### src/rtl/cordic_pkg.sv
// Shared definitions for the CORDIC core and its front ends: mode encoding,
// angle constants in Q3.30 and a real-to-fixed helper for parameter setup.
package cordic_pkg;

  // Rotation family selected on the CORDIC mode input
  typedef enum logic signed [1:0] {
    LINEAR     = 2'sb00,
    HYPERBOLIC = 2'sb11,
    CIRCULAR   = 2'sb01
  } e_cordic_mode;

  // pi and pi/2 in Q3.30
  localparam longint PI      = 64'sd3373259426;
  localparam longint HALF_PI = 64'sd1686629713;

  // Convert a real value to a fixed-point integer with frac_bits fractional bits
  function automatic longint to_fixed(input real value, input int frac_bits);
    return longint'(value * (2.0 ** frac_bits));
  endfunction

endpackage

### src/rtl/sync_fifo.sv
// Single-clock FIFO with binary pointers carrying a wrap bit. Pushes into a
// full FIFO and pops from an empty FIFO are ignored. The head entry is always
// visible on rdata_o.
module sync_fifo #(
  parameter int WIDTH = 2,
  parameter int DEPTH = 16
) (
  input  logic                     clk_i,
  input  logic                     rst_ni,
  input  logic                     push_i,
  input  logic [WIDTH-1:0]         wdata_i,
  input  logic                     pop_i,
  output logic [WIDTH-1:0]         rdata_o,
  output logic [$clog2(DEPTH):0]   count_o
);

  localparam int AW = $clog2(DEPTH);
  localparam logic [AW:0] DEPTH_CNT = (AW+1)'(DEPTH);

  logic [AW:0]      wr_q, wr_d;
  logic [AW:0]      rd_q, rd_d;
  logic [WIDTH-1:0] mem_q [DEPTH];
  logic             do_push;
  logic             do_pop;

  assign count_o = wr_q - rd_q;
  assign do_push = push_i && (count_o != DEPTH_CNT);
  assign do_pop  = pop_i && (count_o != '0);
  assign rdata_o = mem_q[rd_q[AW-1:0]];

  // Advance each pointer by one on an effective push/pop
  always_comb begin
    wr_d = wr_q + {{AW{1'b0}}, do_push};
    rd_d = rd_q + {{AW{1'b0}}, do_pop};
  end

  // Pointer registers
  always_ff @(posedge clk_i or negedge rst_ni) begin
    if (!rst_ni) begin
      wr_q <= '0;
      rd_q <= '0;
    end else begin
      wr_q <= wr_d;
      rd_q <= rd_d;
    end
  end

  // Storage array, data only, never reset
  always_ff @(posedge clk_i) begin
    if (do_push) mem_q[wr_q[AW-1:0]] <= wdata_i;
  end

endmodule

### src/rtl/cordic_sincos_frontend.sv
// sin/cos front end for a circular-rotation CORDIC. Requests are clamped to
// [-pi, pi], folded into [-pi/2, pi/2] and issued; a tag FIFO remembers the
// fold so each returning result can be unfolded and parked in a result FIFO.
// A credit counter bounds outstanding work to the result FIFO depth so a
// pipeline result never finds the result FIFO full.
module cordic_sincos_frontend
  import cordic_pkg::*;
#(
  parameter int N_ITERATION     = 12,
  parameter int INTEGER_BITS    = 3,
  parameter int FRACTIONAL_BITS = 30,
  parameter int BITS            = INTEGER_BITS + FRACTIONAL_BITS,
  parameter int FIFO_DEPTH      = 16
) (
  input  logic                   i_clk,
  input  logic                   i_rst_n,
  input  logic                   s_valid,
  output logic                   s_ready,
  input  logic signed [BITS-1:0] s_angle,
  output logic                   c_valid,
  output logic signed [BITS-1:0] c_x,
  output logic signed [BITS-1:0] c_y,
  output logic signed [BITS-1:0] c_z,
  output logic [1:0]             c_mode,
  output logic                   c_rot_en,
  input  logic                   c_res_valid,
  input  logic signed [BITS-1:0] c_res_x,
  input  logic signed [BITS-1:0] c_res_y,
  output logic                   m_valid,
  input  logic                   m_ready,
  output logic signed [BITS-1:0] m_cos,
  output logic signed [BITS-1:0] m_sin,
  output logic                   m_sat
);

  localparam int CW    = $clog2(FIFO_DEPTH + 1);
  localparam int CNT_W = $clog2(FIFO_DEPTH) + 1;
  localparam int RES_W = 2 * BITS + 1;

  localparam logic signed [BITS-1:0] PI_Q      = BITS'(PI);
  localparam logic signed [BITS-1:0] HALF_PI_Q = BITS'(HALF_PI);
  localparam logic [CW-1:0]          CREDIT_MAX = CW'(FIFO_DEPTH);
  localparam logic [CW-1:0]          CREDIT_ONE = CW'(1);
  localparam logic [CNT_W-1:0]       DEPTH_CNT  = CNT_W'(FIFO_DEPTH);

  if ((FIFO_DEPTH & (FIFO_DEPTH - 1)) != 0) begin : g_depth_pow2
    $error("FIFO_DEPTH must be a power of two");
  end
  if (FIFO_DEPTH < N_ITERATION + 3) begin : g_depth_min
    $error("FIFO_DEPTH must cover the CORDIC latency plus issue and capture");
  end

  // Saturate an angle into [-pi, pi]
  function automatic logic signed [BITS-1:0] sat_angle(input logic signed [BITS-1:0] a);
    if (a > PI_Q)  return PI_Q;
    if (a < -PI_Q) return -PI_Q;
    return a;
  endfunction

  // Flag angles that sat_angle has to clamp
  function automatic logic is_sat(input logic signed [BITS-1:0] a);
    return (a > PI_Q) || (a < -PI_Q);
  endfunction

  // Two's complement negation when the angle was folded by pi
  function automatic logic signed [BITS-1:0] unfold(input logic signed [BITS-1:0] v,
                                                     input logic flip);
    return flip ? -v : v;
  endfunction

  logic signed [BITS-1:0] clamp_p0;
  logic signed [BITS-1:0] z_p0;
  logic                   sat_p0;
  logic                   flip_p0;
  logic                   s_acc;
  logic                   m_acc;

  logic                   vld_p1_q;
  logic signed [BITS-1:0] z_p1_q;

  logic [CW-1:0]          credit_q, credit_d;

  logic [1:0]             tag_rdata;
  logic [CNT_W-1:0]       tag_count;
  logic                   res_push;
  logic [RES_W-1:0]       res_wdata;
  logic [RES_W-1:0]       res_rdata;
  logic [CNT_W-1:0]       res_count;

  assign s_ready = (credit_q != '0);
  assign s_acc   = s_valid && s_ready;
  assign m_valid = (res_count != '0);
  assign m_acc   = m_valid && m_ready;

  // ---- stage p0: clamp and fold the accepted angle
  always_comb begin
    clamp_p0 = sat_angle(s_angle);
    sat_p0   = is_sat(s_angle);
    z_p0     = clamp_p0;
    flip_p0  = 1'b0;
    if (clamp_p0 > HALF_PI_Q) begin
      z_p0    = clamp_p0 - PI_Q;
      flip_p0 = 1'b1;
    end else if (clamp_p0 < -HALF_PI_Q) begin
      z_p0    = clamp_p0 + PI_Q;
      flip_p0 = 1'b1;
    end
  end

  // ---- stage p1: issue register, one c_valid pulse per accepted request
  always_ff @(posedge i_clk or negedge i_rst_n) begin
    if (!i_rst_n) begin
      vld_p1_q <= 1'b0;
      z_p1_q   <= '0;
    end else begin
      vld_p1_q <= s_acc;
      if (s_acc) z_p1_q <= z_p0;
    end
  end

  assign c_valid  = vld_p1_q;
  assign c_z      = z_p1_q;
  assign c_x      = '0;
  assign c_y      = '0;
  assign c_mode   = CIRCULAR;
  assign c_rot_en = 1'b1;

  // Credits: one per free result slot, consumed on accept, returned on pop
  always_comb begin
    credit_d = credit_q;
    if (s_acc && !m_acc)      credit_d = credit_q - CREDIT_ONE;
    else if (m_acc && !s_acc) credit_d = credit_q + CREDIT_ONE;
  end

  // Credit register
  always_ff @(posedge i_clk or negedge i_rst_n) begin
    if (!i_rst_n) credit_q <= CREDIT_MAX;
    else          credit_q <= credit_d;
  end

  // Tag is written at accept so it is visible in the issue cycle
  sync_fifo #(
    .WIDTH (2),
    .DEPTH (FIFO_DEPTH)
  ) u_tag_fifo (
    .clk_i   (i_clk),
    .rst_ni  (i_rst_n),
    .push_i  (s_acc),
    .wdata_i ({flip_p0, sat_p0}),
    .pop_i   (res_push),
    .rdata_o (tag_rdata),
    .count_o (tag_count)
  );

  // ---- capture: results without a matching tag are stale and dropped
  assign res_push  = c_res_valid && (tag_count != '0);
  assign res_wdata = {tag_rdata[0],
                      unfold(c_res_x, tag_rdata[1]),
                      unfold(c_res_y, tag_rdata[1])};

  sync_fifo #(
    .WIDTH (RES_W),
    .DEPTH (FIFO_DEPTH)
  ) u_res_fifo (
    .clk_i   (i_clk),
    .rst_ni  (i_rst_n),
    .push_i  (res_push),
    .wdata_i (res_wdata),
    .pop_i   (m_acc),
    .rdata_o (res_rdata),
    .count_o (res_count)
  );

  // Head is masked while empty so stale storage never shows on the outputs
  assign m_sat = m_valid & res_rdata[RES_W-1];
  assign m_cos = m_valid ? res_rdata[2*BITS-1:BITS] : '0;
  assign m_sin = m_valid ? res_rdata[BITS-1:0]      : '0;

  a_res_no_overflow : assert property (@(posedge i_clk) disable iff (!i_rst_n)
    res_push |-> (res_count != DEPTH_CNT));

  a_tag_no_overflow : assert property (@(posedge i_clk) disable iff (!i_rst_n)
    s_acc |-> (tag_count != DEPTH_CNT));

endmodule

### config.mk
export PLATFORM = asap7
export DESIGN_NAME = cordic_sincos_frontend
export DESIGN_NICKNAME = d
export VERILOG_FILES = /design/src/rtl/cordic_pkg.sv /design/src/rtl/sync_fifo.sv /design/src/rtl/cordic_sincos_frontend.sv
export SDC_FILE = /design/constraint.sdc
export NUM_CORES = 2
export LEC_CHECK = 0
export ABC_AREA = 1
export BUFFER_PORTS_ARGS = -buffer_cell BUFx3_ASAP7_75t_R
export CAP_MARGIN = 20
export CORE_MARGIN = 3
export CORE_UTILIZATION = 60
export CORNER = BC
export CTS_BUF_LIST = BUFx2_ASAP7_75t_R BUFx4_ASAP7_75t_R BUFx8_ASAP7_75t_R
export DETAILED_ROUTE_END_ITERATION = 6
export GPL_TIMING_DRIVEN = 0
export PLACE_DENSITY = 0.8
export REMOVE_ABC_BUFFERS = 1
export SYNTH_ARGS = -nofsm -noshare
export SYNTH_HDL_FRONTEND = slang
export SYNTH_SLANG_ARGS = --single-unit
### constraint.sdc
# times in ps, capacitances in fF
create_clock -name i_clk -period 470 [get_ports i_clk]
set_input_delay 70.5 -clock i_clk [delete_from_list [all_inputs] [get_ports i_clk]]
set_output_delay 70.5 -clock i_clk [all_outputs]
set_load 1 [all_outputs]
; ---- Word-level counts from Yosys, hierarchy flattened
; Memories as Yosys holds them, arrays and structs flattened.
; Index checks and enable logic that the tools add are counted.
[classes]
addsub = 12
n_lt_le_gt_ge = 4
eq_ne = 2
mux = 21
n_bitwise = 1
n_reduce_logical = 16
[op_table]
columns = cell, count
row1 = $mux W33, 10
row2 = $neg A33 Y33, 2
row3 = $add A33 B33 Y33 const B, 1
row4 = $gt A33 B32 Y1 const B, 1
row5 = $gt A33 B33 Y1 const B, 1
row6 = $lt A33 B32 Y1 const B, 1
row7 = $lt A33 B33 Y1 const B, 1
row8 = $sub A33 B33 Y33 const B, 1
row9 = $add A5 B1 Y5, 4
row10 = $reduce_bool A5 Y1, 3
row11 = $mux W5, 2
row12 = $ne A5 B5 Y1 const B, 2
row13 = $sub A5 B5 Y5, 2
row14 = $logic_and A1 B1 Y1, 9
row15 = $mux W1, 9
row16 = $add A5 B1 Y5 const B, 1
row17 = $sub A5 B1 Y5 const B, 1
row18 = $logic_not A1 Y1, 2
row19 = $reduce_bool A2 Y1, 1
row20 = $and A1 B1 Y1, 1
row21 = $logic_or A1 B1 Y1, 1
[totals]
ff_bits = 59
ramBits = 1104
inputBits = 104
out_inout_bits = 172
wordCells = 65
mem_count = 2
[memory_table]
columns = memory, depth, width, rd, rd_ports_with_merged_regs, write_ports, line
row1 = u_res_fifo.mem_q, 16, 67, 1, 0, 1, sync_fifo.sv:22  ; logic [WIDTH-1:0] mem_q [DEPTH];
row2 = u_tag_fifo.mem_q, 16, 2, 1, 0, 1, sync_fifo.sv:22

; ---- Logic depth before layout (Yosys ltp)
[logic_depth]
depth_word = 8
depth_mapped = 24
depth_no_buf = 22

; ---- Modules after synthesis
; A second synthesis with hierarchy kept.
[unflattened]
cells_unflattened = 8441
hier_area_um2 = 1033.707
[modules_own_cells]
columns = mod, n_inst, cells_per_inst, area_per_inst_um2, seq_area_each_um2
row1 = sync_fifo (u_res_fifo), 1, 6857, 862.815, 316.386
row2 = cordic_sincos_frontend, 1, 1266, 130.097, 14.405
row3 = sync_fifo (u_tag_fifo), 1, 318, 40.795, 13.122

; ---- Least setup slack after synthesis
; No wires, ideal clock.
[synth_path]
kind = input port to flip-flop
start = in s_angle[15]
end = reg z_p1_q[12], in the netlist c_z[12]
arrival_ps = 398.2
required_ps = 454.9
slack_ps = 56.8
path_stages = 19
n_path_buf = 4
path_cell_list = BUFx3 -> NAND2x1 -> NOR2x1 -> NAND3x1 -> NOR2x1 -> AOI21x1 -> NOR2x2 -> BUFx6f -> BUFx6f -> AOI21x1 -> NOR2x1 -> NAND3x1 -> AOI21x1 -> OAI21x1 -> NAND2x2 -> BUFx6f -> AO21x1 -> AO21x1 -> AOI21x1
[synth_between]
elab_chain_cells = 8
word_cells_on_any_way = 14
[synth_rtl]
columns = item, line
row1 = "start, declared", cordic_sincos_frontend.sv:19  ; input logic signed [BITS-1:0] s_angle,
row2 = $lt A33 B33 Y1, cordic_sincos_frontend.sv:56  ; if (a < -PI_Q) return -PI_Q;
row3 = $mux W1 (2 in a row), cordic_sincos_frontend.sv:56
row4 = $mux W33, cordic_sincos_frontend.sv:57  ; return a;
row5 = $mux W33 *, cordic_sincos_frontend.sv:56
row6 = $add A33 B33 Y33 / $lt A33 B32 Y1 (equally long branches), "cordic_sincos_frontend.sv:105, cordic_sincos_frontend.sv:104"
row7 = $mux W33, cordic_sincos_frontend.sv:104  ; end else if (clamp_p0 < -HALF_PI_Q) begin
row8 = $mux W33 *, cordic_sincos_frontend.sv:101  ; if (clamp_p0 > HALF_PI_Q) begin
row9 = "end signal, assigned", cordic_sincos_frontend.sv:117  ; if (s_acc) z_p1_q <= z_p0;
row10 = "end, declared", cordic_sincos_frontend.sv:79  ; logic signed [BITS-1:0] z_p1_q;
; Every way passes the cells marked *; elsewhere a longest branch is shown, timed or not. The select of a mux whose other input is x is not followed.
; A chain may end at the register's enable or synchronous reset.

; ---- Final worst setup path
[layout_path]
start = reg u_res_fifo.rd_q[0]
end = mem u_res_fifo.mem_q[4][32] in the netlist's numbering
[layout_between]
elab_chain_cells = 5
[layout_rtl]
columns = item, line
row1 = "start, declared", sync_fifo.sv:21  ; logic [AW:0] rd_q, rd_d;
row2 = "start signal, assigned", sync_fifo.sv:44  ; rd_q <= rd_d;
row3 = $sub A5 B5 Y5, sync_fifo.sv:26  ; assign count_o = wr_q - rd_q;
row4 = $ne A5 B5 Y1, sync_fifo.sv:27  ; assign do_push = push_i && (count_o != DEPTH_CNT);
row5 = $logic_and A1 B1 Y1, sync_fifo.sv:27
row6 = $mux W1, sync_fifo.sv:50  ; if (do_push) mem_q[wr_q[AW-1:0]] <= wdata_i;
row7 = $mux W1 (implied by the code), sync_fifo.sv:50
row8 = "end, declared", sync_fifo.sv:22
; No other way between the ends.

==> metrics.md <==
| Metric | Value |
|---|---|
| GRT Total Usage | `0.143` |
| Placer congestion estimate | `0.571` |
| Wire length on M4 | `4600 µm` |
| DR top layer | `M7` |
| Final #Nets | `7151` |
| Total Wirelength | `24700 µm` |
| Reg clk slew, reported paths | `13 ps` |
| Core area | `1420 µm²` |
| Setup ws final | `-7.09 ps` |
| Yosys warns | `1` |
| Largest net degree at the start of global routing | `80` |
| Layout area overhead | `11.0%` |
| Mapped cell area | `865 µm²` |
| M3 wire length | `11800 µm` |
| Max clock buf depth | `3` |
| Pleak | `0.597 µW` |
| Crit path DAT | `544 ps` |
| CP endpoint kind | `flip-flop` |
| Clock root buffer | `BUFx8` |
| Violated checks | `negative setup slack` |
| Vias | `66.1k` |
| Worst-Skew Late Latency | `85 ps` |
| Multi-input gate area in the final layout | `467 µm²` |
| Maximum vdd ir drop | `25.3 mV` |
| Pwr Density | `27600 nW/µm²` |
| Reg area | `344 µm²` |
| Std-Cell Rows | `139` |
| M2 wire length | `7270 µm` |
| CTS Hold Bufs | `0` |
| Routed Antenna Nets | `0` |
| Total CTS buffers | `135` |
| Max FO, Critical Path | `35` |
| Clock Sinks | `1162` |
| Fill count | `6606` |
| Detailed placement HPWL | `13700 µm` |
| Clock period minus worst slack | `477 ps` |
| Port bufs | `206` |
| Initial Util | `0.608` |
| # IOs | `276` |
| First-pass GRT wire length | `34700 µm` |
| Yosys reg bits | `1162` |
| Drt first pass iters | `4` |
| Skew final | `8.49 ps` |
| Final setup viols | `15` |
| Setup TNS | `-51.3 ps` |
| Final Cell Area | `960 µm²` |
| CTS tree | `built` |
| Max-slew headroom | `0.306` |
| Sequential share of the synthesized area | `0.398` |
| Startpoint type of the worst setup path | `flip-flop` |
| Die W | `44.0 µm` |
| H-tree Lvls | `4` |
| Kind of critical path | `reg2reg` |
| Max-cap violations | `0` |
| Worst hold slack | `10.3 ps` |
| Post-synth top flop | `DFFHQNx1` |
| Status | `finished, violations left` |
| Final hold violations | `0` |
| Max frequency | `2.10 GHz` |
| Final Slew Violations | `0` |
| DIE AREA | `1930 µm²` |
| Layout cell share with drive strength beyond 1 | `0.215` |
| RSZ-0062 raised after global routing | `true` |
| Number of diodes | `0` |
| Avg Cell Area, Syn | `0.126 µm²` |
| Critical Path RT | `537 ps` |
| DIE HEIGHT | `44.0 µm` |
| Vias in the first global route | `57.5k` |
| Share of flip-flops with an asynchronous set or reset | `0.0499` |
| Starting DRT DRC Count | `1660` |
| Total grt overflow | `0` |
| DRC | `0` |
| Worst slew pin tran | `222 ps` |
| WL/cell | `3.30 µm` |
| Count of different cell masters after synthesis | `44` |
| Tcrit/Tclk final | `1.02` |
| Via density | `8.82` |
| Worst hold path class | `in2async` |
| Placed Area | `889 µm²` |
| Mapped Cells | `6865` |
what timing repair did:
item,CTS,global route
setup buffers,89,61
gates cloned,77,18
resized for setup,286,49
endpoints found under the setup margin,1192,1081
hold endpoints to repair,0,0
pin swaps,40,12
cells in the mapped netlist, types with 2 or more instances:
master / count / area, µm²
AO21x1: 2124 / 186
DFFHQNx1: 1104 / 322
NOR2x1: 772 / 67.5
BUFx2: 643 / 46.9
AOI21x1: 554 / 64.6
AND2x2: 396 / 34.6
OAI21x1: 260 / 30.3
NAND2x1: 244 / 21.3
INVx1: 240 / 10.5
OA21x2: 111 / 11.3
XOR2x2: 89 / 14.3
DFFASRHQNx1: 58 / 22.0
AND3x1: 53 / 4.64
NAND3x1: 31 / 4.97
XNOR2x2: 25 / 4.01
NOR3x1: 22 / 3.53
OA211x2: 20 / 2.33
AO221x1: 18 / 2.62
NAND2x2: 14 / 2.04
BUFx3: 12 / 1.05
INVx2: 11 / 0.642
AND4x1: 8 / 0.816
BUFx6f: 7 / 1.02
OR4x1: 7 / 0.714
NOR2x2: 5 / 0.729
BUFx4f: 4 / 0.467
OR2x2: 4 / 0.350
OR5x1: 4 / 0.467
AOI211x1: 3 / 0.525
AOI22x1: 3 / 0.437
OR3x1: 3 / 0.262
AO32x1: 2 / 0.233
FAx1: 2 / 0.408
OAI22x1: 2 / 0.292
critical path, stage by stage, from the launching register on:
cell	delay (ps)
DFFASRHQNx1	52
BUFx12	25
CKINVDCx16	8
BUFx16f	16
AOI22x1	12
AO21x1	15
OA21x2	17
OA21x2	16
XNOR2x2	28
BUFx3	14
AOI21x1	13
AND3x4	28
BUFx16f	19
AND2x6	30
BUFx3	15
BUFx6f	14
INVx5	11
BUFx12	23
AND2x2	30
AOI21x1	9
power breakdown:
part           total (µW)  internal, µW  switching [µW]
sequential           8450          7230            1220
clock                3100          1700            1410
combinational       15000          7200            7770
total               26500         16100           10400
cells by family (layout without fill, tap and decap cells):
family | Yosys count | in the layout | synth area share
compound gates | 3099 | 3099 | 0.346
simple gates | 1564 | 1583 | 0.164
flops | 1162 | 1162 | 0.398
buf+inv | 920 | 1055 | 0.0703
xor+xnor | 115 | 115 | 0.0213
fa+ha+maj | 3 | 3 | 0.000624
other cells | 2 | 127 | 0.000101
stage by stage:
| stage | setup WS, ps | total power (µW) | utilization | std cells |
|---|---|---|---|---|
| floorplan | -5051 | 19900 | - | 6322 |
| global placement | -8814 | 20700 | 0.597 | 6876 |
| detailed placement | -330 | 22400 | 0.625 | 7024 |
| CTS | -43.3 | 26000 | 0.670 | 7422 |
| global route | -8.61 | 27100 | 0.675 | 7492 |
| finish | -7.09 | 26500 | 0.675 | 7492 |
final timing paths:
path	start	end	slack, ps	cells after the start
max reg2reg	u_res_fifo.rd_q[0]$_DFF_PN0_	u_res_fifo.mem_q[4][32]$_DFFE_PP_	-7	19
min	i_rst_n	c_z[30]$_DFFE_PN0P_	10	1
min in group i_clk	s_angle[0]	c_z[0]$_DFFE_PN0P_	14	3
max in group asynchronous	i_rst_n	credit_q[4]$_DFFE_PN1P_	393	1
max	u_res_fifo.rd_q[0]$_DFF_PN0_	u_res_fifo.mem_q[4][32]$_DFFE_PP_	-7	19
min reg2reg	c_z[31]$_DFFE_PN0P_	c_z[31]$_DFFE_PN0P_	40	1
registers in the layout, summed over array words and instances (netlist names):
name / cells
u_tag_fifo.wr_q: 5
u_res_fifo.wr_q: 5
u_tag_fifo.mem_q: 32
c_valid: 1
c_z: 32
u_tag_fifo.rd_q: 5
credit_q: 5
u_res_fifo.rd_q: 5
u_res_fifo.mem_q: 1072
area by class of cell:
cell class / count / area share
clock buffer: 209 / 0.0330
clock inverter: 27 / 0.00269
inverter: 252 / 0.0156
multi-input combinational: 4800 / 0.486
sequential: 1162 / 0.358
tap: 348 / 0.0106
tie: 127 / 0.00579
timing repair buffer: 559 / 0.0871
timing repair inverter: 8 / 0.000972
layer usage:
metal / global-route usage / up-vias
M1: - / 23300
M2: 0.314 / 35500
M3: 0.290 / 6432
M4: 0.0530 / 776
M5: 0.0388 / 23
M6: 0 / 10
M7: 0.00139 / -
cells in the final DEF (no fill, tap or decap), types with 10 or more instances in the layout:
| master | count |
|---|---|
| AND2x2 | 348 |
| AND2x4 | 48 |
| AND2x6 | 14 |
| AND3x1 | 51 |
| AO21x1 | 2124 |
| AO221x1 | 18 |
| AOI21x1 | 554 |
| BUFx10 | 17 |
| BUFx12 | 10 |
| BUFx12f | 86 |
| BUFx16f | 51 |
| BUFx2 | 48 |
| BUFx3 | 325 |
| BUFx4 | 11 |
| BUFx6f | 28 |
| BUFx8 | 189 |
| DFFASRHQNx1 | 58 |
| DFFHQNx1 | 1104 |
| INVx1 | 215 |
| INVx2 | 21 |
| INVx3 | 10 |
| INVx4 | 11 |
| INVx6 | 11 |
| NAND2x1 | 242 |
| NAND2x2 | 18 |
| NAND3x1 | 31 |
| NOR2x1 | 765 |
| NOR2x2 | 14 |
| NOR3x1 | 22 |
| OA211x2 | 20 |
| OA21x2 | 111 |
| OAI21x1 | 260 |
| TIEHIx1 | 60 |
| TIELOx1 | 67 |
| XNOR2x2 | 25 |
| XOR2x2 | 89 |
(Power assumes the default switching activity.)
